--- config.mk ---
export PLATFORM = asap7
export DESIGN_NAME = ram_tap_delay_line
export DESIGN_NICKNAME = d
export VERILOG_FILES = /design/src/rtl/ram_tap_delay_line.sv
export SDC_FILE = /design/constraint.sdc
export NUM_CORES = 1
export LEC_CHECK = 0
export BUFFER_PORTS_ARGS = -buffer_cell BUFx2_ASAP7_75t_R
export CAP_MARGIN = 20
export CORE_MARGIN = 1.5
export CORE_UTILIZATION = 40
export CORNER = BC
export CTS_CLUSTER_SIZE = 8
export DETAILED_ROUTE_END_ITERATION = 7
export GPL_TIMING_DRIVEN = 0
export SETUP_SLACK_MARGIN = 2.0
export SLEW_MARGIN = 40
export SYNTH_ARGS = -nofsm -noshare
export SYNTH_HDL_FRONTEND = slang
export SYNTH_SLANG_ARGS = --single-unit
--- constraint.sdc ---
# times in ps, capacitances in fF
create_clock -name clk -period 300 [get_ports clk]
set_clock_uncertainty 15 [all_clocks]
set_input_delay 30 -clock clk [delete_from_list [all_inputs] [get_ports clk]]
set_output_delay 30 -clock clk [all_outputs]
set_load 1 [all_outputs]
--- src/rtl/ram_tap_delay_line.sv ---
// ram_tap_delay_line
// ------------------
// Multi-lane, RAM-based delay line with a variable length, used in the Kyber
// datapath. One circular buffer holds all lanes side by side. Every lane
// shares one write/read pointer, one fill counter and one valid flag. The
// delay is counted in accepted samples, not in clock cycles.
//
// Handshake: there is no back-pressure. A sample is accepted on every rising
// edge where in_valid=1. out_valid=1 marks the cycle after an accept whose
// read returned a sample that is exactly len_q accepts old. dout holds its
// value in every cycle that has no accept.
//
// Ports:
//   clk        rising-edge clock
//   Reset      synchronous, active-high reset (RAM contents are kept)
//   len        requested delay length in accepted samples (0 -> 1, >WDEPTH -> WDEPTH)
//   in_valid   din is accepted this cycle
//   din        input samples, lane k at [k*DSIZE +: DSIZE]
//   dout       delayed samples, same lane layout as din
//   out_valid  dout holds a valid delayed sample
//   primed     the buffer holds len_q samples
//   fill_level current fill count
//
// Optional build macro DLY_OUT_REG_EN adds one output register stage on
// dout/out_valid. This raises the accept-to-output latency from 1 to 2
// cycles. primed and fill_level are not delayed by that stage.

module ram_tap_delay_line #(
  parameter int DSIZE  = 6,
  parameter int NCH    = 1,
  parameter int WDEPTH = 10,
  parameter int ASIZE  = $clog2(WDEPTH + 1),
  parameter int PSIZE  = (WDEPTH > 1) ? $clog2(WDEPTH) : 1
) (
  input  logic                   clk,
  input  logic                   Reset,
  input  logic [ASIZE-1:0]       len,
  input  logic                   in_valid,
  input  logic [DSIZE*NCH-1:0]   din,
  output logic [DSIZE*NCH-1:0]   dout,
  output logic                   out_valid,
  output logic                   primed,
  output logic [ASIZE-1:0]       fill_level
);

  localparam int DW = DSIZE * NCH;
  localparam logic [ASIZE-1:0] LEN_MAX = ASIZE'(WDEPTH);
  localparam logic [ASIZE-1:0] LEN_ONE = ASIZE'(1);

  logic [DW-1:0]    mem [WDEPTH];
  logic [PSIZE-1:0] wp;
  logic [ASIZE-1:0] fill;
  logic [ASIZE-1:0] len_q;
  logic [ASIZE-1:0] len_eff;
  logic             len_chg;
  logic             wp_last;
  logic             full;
  logic             wr_en;
  logic [PSIZE-1:0] wr_addr;
  logic [DW-1:0]    dout_c;
  logic             out_valid_c;

  // Clamp the requested length into the legal range 1..WDEPTH.
  always_comb begin
    len_eff = len;
    if (len == '0) begin
      len_eff = LEN_ONE;
    end else if (len > LEN_MAX) begin
      len_eff = LEN_MAX;
    end
  end

  assign len_chg = (len_eff != len_q);
  // The pointer wraps at the programmed length. Entries at or above len_q
  // are never used.
  assign wp_last = (ASIZE'(wp) == (len_q - LEN_ONE));
  assign full    = (fill == len_q);

  // A length change restarts the buffer at entry 0. A sample accepted in
  // that same cycle becomes the first entry of the new window.
  assign wr_en   = in_valid & ~Reset;
  assign wr_addr = len_chg ? '0 : wp;

  // RAM array with no reset. Stale contents are masked by the fill tracking.
  always_ff @(posedge clk) begin
    if (wr_en) begin
      mem[wr_addr] <= din;
    end
  end

  // Pointer, fill and core output registers. The read of mem[wp] returns
  // the old contents, which were written len_q accepts earlier.
  always_ff @(posedge clk) begin
    if (Reset) begin
      wp          <= '0;
      fill        <= '0;
      len_q       <= len_eff;
      dout_c      <= '0;
      out_valid_c <= 1'b0;
    end else if (len_chg) begin
      len_q       <= len_eff;
      out_valid_c <= 1'b0;
      if (in_valid) begin
        wp   <= (len_eff == LEN_ONE) ? '0 : PSIZE'(1);
        fill <= LEN_ONE;
      end else begin
        wp   <= '0;
        fill <= '0;
      end
    end else if (in_valid) begin
      dout_c      <= mem[wp];
      wp          <= wp_last ? '0 : wp + PSIZE'(1);
      out_valid_c <= full;
      fill        <= full ? fill : fill + LEN_ONE;
    end else begin
      out_valid_c <= 1'b0;
    end
  end

`ifdef DLY_OUT_REG_EN
  // Free-running retiming stage between the RAM read and the fabric. It
  // captures every cycle and is not gated by in_valid.
  always_ff @(posedge clk) begin
    if (Reset) begin
      dout      <= '0;
      out_valid <= 1'b0;
    end else begin
      dout      <= dout_c;
      out_valid <= out_valid_c;
    end
  end
`else
  assign dout      = dout_c;
  assign out_valid = out_valid_c;
`endif

  assign primed     = full;
  assign fill_level = fill;

endmodule

==> results of run 1 <==
cells by family (layout without fill, tap and decap cells):
kind of cell             Yosys count  count (layout)
adder cells (fa/ha/maj)            1               1
AO/OA/AOI/OAI                    132             132
XOR/XNOR                          14              14
buffers and inverters            122             171
AND/OR/NAND/NOR                  160             160
flip-flops                        79              79
per-layer routing:
layer,vias to the layer above,GRT usage [%],wire length (um)
M4,32,1.97,135
M2,2787,18.4,653
M1,1905,-,-
M5,0,2.09,33
M6,0,0,0
M3,287,15.3,753
M7,-,0,0
synthesized netlist by cell type, drive strengths merged:
| cell | n | area share [%] |
|---|---|---|
| AOI211 | 5 | 1.4 |
| OAI21 | 2 | 0.36 |
| AO31 | 1 | 0.36 |
| OA211 | 17 | 3.1 |
| AND4 | 21 | 3.3 |
| OA22 | 2 | 0.46 |
| OAI22 | 7 | 1.6 |
| NOR2 | 10 | 1.4 |
| OR3 | 18 | 2.5 |
| XNOR2 | 10 | 2.6 |
| AO221 | 2 | 0.46 |
| DFFHQN | 79 | 36 |
| NAND2 | 18 | 2.5 |
| AND3 | 18 | 2.5 |
| AND5 | 2 | 0.36 |
| MAJ | 1 | 0.20 |
| AND2 | 16 | 2.2 |
| OR5 | 44 | 8.0 |
| AO21 | 22 | 3.0 |
| OA21 | 55 | 8.8 |
| AOI221 | 4 | 1.3 |
| OR2 | 3 | 0.55 |
| OA221 | 2 | 0.73 |
| OA31 | 1 | 0.34 |
| NAND3 | 1 | 0.25 |
| OR4 | 9 | 1.4 |
| INV | 73 | 5.0 |
| AOI21 | 12 | 2.2 |
| XOR2 | 4 | 1.0 |
| BUF | 49 | 6.3 |
flip-flops by register name, summed over array words and instances, names as in the netlist:
name and count:
mem 60, dout 6, fill_level 4, len_q 4, wp 4, out_valid 1
metrics by stage:
stage | power, uW | worst slack (ps) | utilization [%] | hold slack (ps)
after global routing | 955 | 59.4 | 45.5 | 3.48
after global placement | 611 | 67.7 | 43.5 | 20.2
after detailed placement | 612 | 67.9 | 43.5 | 20.3
after CTS | 933 | 68.8 | 45.4 | 0.184
final | 934 | 66.8 | 45.5 | 5.58
after floorplan | 582 | 85.1 | - | 16.6
what timing repair did:
action	in CTS	in global routing
endpoints found under the hold margin	9	1
endpoints found under the setup margin	0	0
hold buffers	11	1
where the power goes:
group	internal [uW]	switching (uW)	leakage [uW]	total [uW]
registers	420	12.6	0.0125	433
logic	76.1	92.7	0.0331	169
clock network	188	143	0.00190	332
total	685	249	0.0474	934
how the worst max path moves through the flow:
stage	to	slack (ps)	cells past startpoint	startpoint
6_report	mem[8][0]$_DFFE_PP_	67	7	len_q[2]$_DFFE_PP_
5_1_grt	mem[8][0]$_DFFE_PP_	59	7	len_q[2]$_DFFE_PP_
4_1_cts	mem[8][0]$_DFFE_PP_	69	7	len_q[2]$_DFFE_PP_
3_5_place_dp	mem[8][4]$_DFFE_PP_	68	7	len_q[2]$_DFFE_PP_
3_3_place_gp	mem[8][4]$_DFFE_PP_	68	7	len_q[2]$_DFFE_PP_
2_1_floorplan	mem[8][1]$_DFFE_PP_	85	7	len_q[2]$_DFFE_PP_
worst min-delay path: stages:
cell     delay (ps)
BUFx2            10
BUFx2            18
OR3x1            15
OAI22x1           7
layout make-up:
type | instances | area (um^2) | area share, %
inverter | 73 | 3.22 | 4.52
buffer | 49 | 4.02 | 5.64
timing repair buffer | 33 | 2.41 | 3.37
clock buffer | 16 | 2.25 | 3.15
multi-input combinational | 307 | 33.7 | 47.3
sequential | 79 | 23.0 | 32.3
tap | 92 | 2.68 | 3.76
==> qor.txt, run 1 <==
Hold Startpoint: Reset
Pwr/cell area: 13,100 nW/um^2
Worst-skew pair later-pin latency: 49 ps
Vias in the first global route: 4,495
Simple-gate share of the synthesized area: 24.9%
Post-Route Setup TNS: 0 ps
Final setup viols: 0
Worst-case clock buffer depth: 2
Total gr overflow: 0
Least-Margin Pin Slew: 56.3 ps
Worst Hold End: mem[0][5]$_DFFE_PP_
Largest family of logic cells by synthesized area: simple AND/OR/NAND/NOR gates
Routed wire length: 1580 um
Fmax: 4290 MHz
Commonest cells after routing, fill and taps aside: DFFHQNx1 (79), INVx1 (72), BUFx2 (72)
H-tree depth: 3
Die area: 245 um^2
Compound-cell area share of the yosys netlist: 24.0%
Die height: 15.7 um
Vias: 5,011
DR iter-0 viols: 84
Fin crit share: 77.7%
P&R area growth vs syn: 11.5%
Most common cell after layout, fill and taps aside: DFFHQNx1
Synth cell types: 38
Row cnt: 46
TritonRoute pass-1 iters: 3
# diodes: 0
Leakage: 0.0474 uW
Postcts setup bufs: 0
CTS tree: done
Fin cells: 649
DP Cell Count: 621
Netlist Area Pre-Place: 64.0 um^2
IO Count: 25
WP data required: 325 ps
Largest delay contributor family on the critical path: simple AND/OR/NAND/NOR gates
CTS Sinks: 79
Clk pin slew, worst setup/hold paths: 18 ps
RSZ-0062 raised after global routing: false
Cts bufs inserted: 9
Final Max Slew Viols: 0
Synthesized net count: 521
Hold Violations, Final: 0
Crit-path max cell delay: 53 ps
CTS Root Buffer Type: BUFx4
Setup crit start kind: flip-flop
Xor/xnor share of the synthesized area: 3.58%
Cells on worst reg2reg path: 7
Worst min path class: primary input to flip-flop
Syn Area/Cell: 0.126 um^2
First-pass GRT wire length: 2390 um
Flop2flop setup slack: 67 ps
Largest net degree at the start of global routing: 13
Max-cap violations: 0
Period minus WS final: 233 ps
Gate Count Post-Synth: 508
R2R Path Start: len_q[2]$_DFFE_PP_
CP endpoint kind: flip-flop
Die width: 15.7 um
Initial Util: 40.8%
Post-CTS resize count: 0
Ordered list of cells on the worst path: XOR2x2, AND4x1, AOI21x1, BUFx6f, OR4x1, BUFx6f, AOI21x1
Slew margin rel.: 82.4%
Adder-cell share of the synthesized area: 0.205%
Slowest-stage cell, CP: DFFHQNx1
Area after DPL: 68.2 um^2
ANT nets after route: 0
Fin area: 71.4 um^2
Status: finished, final reports clean
Post-synthesis sequential area ratio: 36.0%
Port bufs: 21
HPWL Detailed: 1160 um
Hold path depth: 4
Layout cell share with drive strength beyond 1: 37.5%
DR WL/cell: 2.43 um
RR Endpoint: mem[8][0]$_DFFE_PP_
Max VDD drop: 0.00297 V
Core area: 157 um^2
Yosys warns: 1
Net count, final: 565
Gpl congestion: 0.571
Worst path arrival time: 258 ps
Number of remaining DRC errors: 0
All-Layer GR Usage: 7.79%
Vias per cell: 7.72
Crit path buf inv count: 2
Fillers: 833
Seq cells post-synth: 79
Crit-path max FO: 10
Critical path type: flip-flop to flip-flop
No activity file was read; power rests on OpenSTA's default activity.
==> run 2, diff against run 1 <==
==> constraint.sdc (replaced) <==
# times in ps, capacitances in fF
create_clock -name clk -period 240 [get_ports clk]
set_clock_uncertainty 15 [all_clocks]
set_input_delay 24 -clock clk [delete_from_list [all_inputs] [get_ports clk]]
set_output_delay 24 -clock clk [all_outputs]
set_load 1 [all_outputs]
==> run 2 against run 1 <==
Compared with the run above:
- clock power up 25%
- non-clock buffer count grew 7
- sequential share of layout area down 0.22 points
- setup slack lost 58 ps
- largest cell class unchanged
- highest routed layer unchanged
==> qor.txt, run 2 (synthesis gave the netlist of run 1 again) <==
Crit path buf inv count: 3
WP data required: 272 ps
DR WL/cell: 2.42 um
Die height: 15.7 um
HPWL Detailed: 1160 um
Crit-path max FO: 10
Vias: 5,032
Routed wire length: 1590 um
Final Max Slew Viols: 0
# diodes: 0
Fmax: 4320 MHz
Stages on the worst setup path: 6
ANT nets after route: 0
Largest net degree at the start of global routing: 13
Port bufs: 21
Largest registers: mem: 60 flops, dout: 6 flops
Number of remaining DRC errors: 0
Die area: 245 um^2
Largest delay contributor family on the critical path: buffers and inverters
Least-Margin Pin Slew: 56.1 ps
Period minus WS final: 232 ps
DR iter-0 viols: 87
Biggest register: mem
Hold Violations, Final: 0
Max reg flops: 60
Hold Startpoint: din[4]
Setup crit start kind: flip-flop
Status: finished, final reports clean
CTS Sinks: 79
CTS tree: done
Crit-path max cell delay: 42 ps
Vias per cell: 7.67
TritonRoute pass-1 iters: 4
All-Layer GR Usage: 7.83%
Worst Hold End: mem[0][4]$_DFFE_PP_
Leakage: 0.0478 uW
DR WL M3: 757 um
Vias in the first global route: 4,535
IO Count: 25
Fin crit share: 96.5%
Max-cap violations: 0
CP endpoint kind: flip-flop
P&R area growth vs syn: 12.3%
Area of the multi-input gates: 33.7 um^2
R2R Path Start: wp[1]$_SDFFE_PP0P_
Worst-skew pair later-pin latency: 49 ps
Net count, final: 572
Register Area: 23.1 um^2
Core area: 157 um^2
Layout cell share with drive strength beyond 1: 38.5%
Die width: 15.7 um
RR Endpoint: mem[2][1]$_DFFE_PP_
H-tree depth: 3
Cells on worst reg2reg path: 6
Row cnt: 46
Flop2flop setup slack: 8 ps
Ordered list of cells on the worst path: BUFx3, INVx1, NAND2x1, BUFx2, OR5x1, OA21x2
Slowest-stage cell, CP: DFFHQNx1
Hold path depth: 4
CTS Root Buffer Type: BUFx4
Gpl congestion: 0.571
Pwr/cell area: 16,300 nW/um^2
Origin of the worst setup path: wp[1]$_SDFFE_PP0P_
Final setup viols: 0
Commonest cells after routing, fill and taps aside: BUFx2 (79), DFFHQNx1 (78), INVx1 (72)
Clk pin slew, worst setup/hold paths: 18 ps
WL M2: 646 um
Worst path arrival time: 264 ps
Postcts setup bufs: 0
Total gr overflow: 0
Worst-case clock buffer depth: 2
WL M4: 148 um
Post-Route Setup TNS: 0 ps
Cts bufs inserted: 9
Most common cell after layout, fill and taps aside: BUFx2
Fillers: 830
Worst min path class: primary input to flip-flop
Critical path type: flip-flop to flip-flop
First-pass GRT wire length: 2400 um
Slew margin rel.: 82.5%
Initial Util: 40.8%
Total power: 1170 uW
RSZ-0062 raised after global routing: false
Max VDD drop: 0.00372 V
## run 2: cell types whose count changed in the layout (fill, tap and decap cells not counted), sizes merged
| cell | previous run | this run |
|---|---|---|
| BUF | 98 | 105 |
## run 2: repair_timing
item	in CTS	in global routing
resized for setup	0	1
hold buffers	19	0
setup endpoints to repair	0	6
endpoints found under the hold margin	15	0
## run 2: metal layers
layer / share of wire [%] / vias to the layer above / GRT usage [%]
M3: 48 / 313 / 15.4
M5: 2.1 / 0 / 2.13
M1: - / 1919 / -
M7: 0 / - / 0
M4: 9.3 / 33 / 1.94
M6: 0 / 0 / 0
M2: 41 / 2767 / 18.5
## run 2: worst max-delay path by stage
stage / slack [ps] / to
finish: 8 / mem[2][1]$_DFFE_PP_
global route: 3 / mem[8][0]$_DFFE_PP_
CTS: 9 / mem[8][0]$_DFFE_PP_
detailed placement: 8 / mem[8][4]$_DFFE_PP_
global placement: 8 / mem[8][4]$_DFFE_PP_
floorplan: 25 / mem[8][1]$_DFFE_PP_
## run 2: layout make-up
class,instances,area share (%)
flip-flops and latches,79,32.1
clock buffers,16,3.12
inverters,73,4.48
repair buffers,40,4.06
well taps,92,3.73
multi-input cells,307,46.9
plain buffers,49,5.60
## run 2: worst min-delay path, stage by stage
cell and delay, ps:
BUFx2 16, INVx1 13, OR3x1 15, OAI22x1 7
## run 2: through the flow
stage / setup WS [ps] / hold WS [ps] / std cells / instance area [um^2] / utilization [%]
finish: 8.42 / 1.23 / 656 / 71.9 / 45.8
global route: 2.76 / 0.755 / 656 / 71.9 / 45.8
global placement: 7.68 / 20.2 / 621 / 68.2 / 43.5
floorplan: 25.1 / 10.6 / 508 / 64.0 / -
CTS: 8.80 / 0.0157 / 656 / 71.9 / 45.8
detailed placement: 7.92 / 20.3 / 621 / 68.2 / 43.5
## run 2: power breakdown
part           internal [uW]  leakage [uW]  switching, uW
sequential               526        0.0125           15.8
clock                    236       0.00190            179
combinational           97.0        0.0334            116
==> run 3, diff against run 2 <==
--- a/config.mk
+++ b/config.mk
@@ -7,12 +7,12 @@
 export LEC_CHECK = 0
 export BUFFER_PORTS_ARGS = -buffer_cell BUFx2_ASAP7_75t_R
 export CAP_MARGIN = 20
-export CORE_MARGIN = 1.5
-export CORE_UTILIZATION = 40
+export CORE_UTILIZATION = 61
 export CORNER = BC
 export CTS_CLUSTER_SIZE = 8
 export DETAILED_ROUTE_END_ITERATION = 7
 export GPL_TIMING_DRIVEN = 0
+export PLACE_DENSITY = 0.81
 export SETUP_SLACK_MARGIN = 2.0
 export SLEW_MARGIN = 40
 export SYNTH_ARGS = -nofsm -noshare
==> run 3 against run 2 <==
Compared with the run above:
- wire length shrank 7.2%
- core utilization is 25 points higher
- power rose by 2.2%
- final area increased by 0.28%
- critical path type unchanged
- die area shrank 39%
- sequential cell count is the same
- non-clock buffer count up 5
==> qor.txt, run 3 (synthesis gave the netlist of run 1 again) <==
Die width: 12.2 um
Setup crit start kind: flip-flop
RSZ-0062 raised after global routing: false
Max VDD drop: 0.00792 V
Grt M4 use: 3.88%
DR iter-0 viols: 142
Initial Util: 62.8%
Worst-case clock buffer depth: 2
Status: finished, final reports clean
Commonest cells after routing, fill and taps aside: BUFx2 (89), DFFHQNx1 (78), INVx1 (72)
WP data required: 267 ps
Vias in the first global route: 4,656
P&R area growth vs syn: 12.6%
Crit path buf inv count: 2
Routed wire length: 1470 um
Core area: 102 um^2
Max-cap violations: 0
Fillers: 525
Ordered list of cells on the worst path: INVx1, BUFx2, AND2x2, AND4x1, AND3x1, OA21x2
Largest delay contributor family on the critical path: simple AND/OR/NAND/NOR gates
Die area: 150 um^2
Pwr/cell area: 16,600 nW/um^2
CTS tree: done
M2 usage: 28.2%
Die height: 12.2 um
H-tree depth: 3
Vias: 5,101
Final Max Slew Viols: 0
DR WL/cell: 2.29 um
Worst min path class: primary input to flip-flop
# diodes: 0
Clk pin slew, worst setup/hold paths: 35 ps
Cts bufs inserted: 9
Number of remaining DRC errors: 0
Fin crit share: 96.3%
Largest net degree at the start of global routing: 16
Flop2flop setup slack: 9 ps
Slowest-stage cell, CP: DFFHQNx1
Worst path arrival time: 258 ps
All-Layer GR Usage: 12.3%
Fmax: 4330 MHz
Hold Violations, Final: 0
Critical path type: flip-flop to flip-flop
CP endpoint kind: flip-flop
Max reg flops: 60
Total power: 1190 uW
Net count, final: 577
Port bufs: 21
First-pass GRT wire length: 2330 um
Worst-skew pair later-pin latency: 51 ps
Crit-path max cell delay: 50 ps
IO Count: 25
Gpl congestion: 0.609
HPWL Detailed: 1060 um
Most common cell after layout, fill and taps aside: BUFx2
Slew margin rel.: 83.1%
Post-Route Setup TNS: 0 ps
Row cnt: 37
Layout cell share with drive strength beyond 1: 39.0%
Leakage: 0.0483 uW
Least-Margin Pin Slew: 54.0 ps
Largest registers: mem: 60 flops, dout: 6 flops
CTS Root Buffer Type: BUFx2
Total gr overflow: 0
WL M2: 499 um
DR WL M3: 739 um
M3 Use GR: 24.5%
Biggest register: mem
Crit-path max FO: 10
Final setup viols: 0
ANT nets after route: 0
Gr busiest metal: M2
WL M4: 197 um
TritonRoute pass-1 iters: 4
CTS Sinks: 79
Period minus WS final: 231 ps
Vias per cell: 7.93
==> run 3: final cells by class <==
class,count,area (um^2),share of cell area (%)
Inverter,73,3.22,4.47
Clock inverter,4,0.627,0.870
Tap cell,74,2.16,2.99
Timing Repair Buffer,45,3.30,4.57
Clock buffer,12,1.97,2.73
Buffer,49,4.02,5.58
Multi-Input combinational cell,307,33.7,46.8
Sequential cell,79,23.1,32.0
==> run 3: per-stage QoR <==
stage               util, %  hold slack (ps)  setup slack [ps]  area, um^2  instances
floorplan                 -             10.6              25.1        64.0        508
global placement       66.4             20.2              8.85        67.7        603
detailed placement     66.4             20.4              9.74        67.7        603
CTS                    70.6            0.190              7.27        72.0        642
global route           70.7            0.238              3.93        72.1        643
finish                 70.7             1.61              8.89        72.1        643
==> run 3: path summary, 6_finish.rpt <==
path,start,to,cells after the start
worst max-delay path,wp[0]$_SDFFE_PP0P_,mem[5][2]$_DFFE_PP_,6
worst min register to register,mem[8][3]$_DFFE_PP_,mem[8][3]$_DFFE_PP_,1
worst min-delay path,din[5],mem[9][5]$_DFFE_PP_,4
worst max register to register,wp[0]$_SDFFE_PP0P_,mem[5][2]$_DFFE_PP_,6
==> run 3: timing repair <==
action                                  4_1_cts  5_1_grt
endpoints found under the setup margin        0        6
setup buffers                                 0        1
hold endpoints to repair                     34        0
resized for setup                             0        1
hold buffers                                 23        0
==> run 3: worst register-to-register path: stages (launching register included) <==
cell	delay, ps
DFFHQNx1	50
INVx1	22
BUFx2	31
AND2x2	27
AND4x1	25
AND3x1	32
OA21x2	22
==> run 3: layer usage <==
layer	part of all wire, %	vias to the layer above
M3	50	446
M6	0.27	0
M5	2.1	4
M1	-	1929
M2	34	2681
M7	0	-
M4	13	41
==> run 3: power breakdown <==
group	switching [uW]	leakage, uW	internal (uW)	total, uW
Clock	206	0.00210	233	438
Sequential	15.7	0.0125	525	541
Combinational	117	0.0337	98.4	216
Total	339	0.0483	856	1190
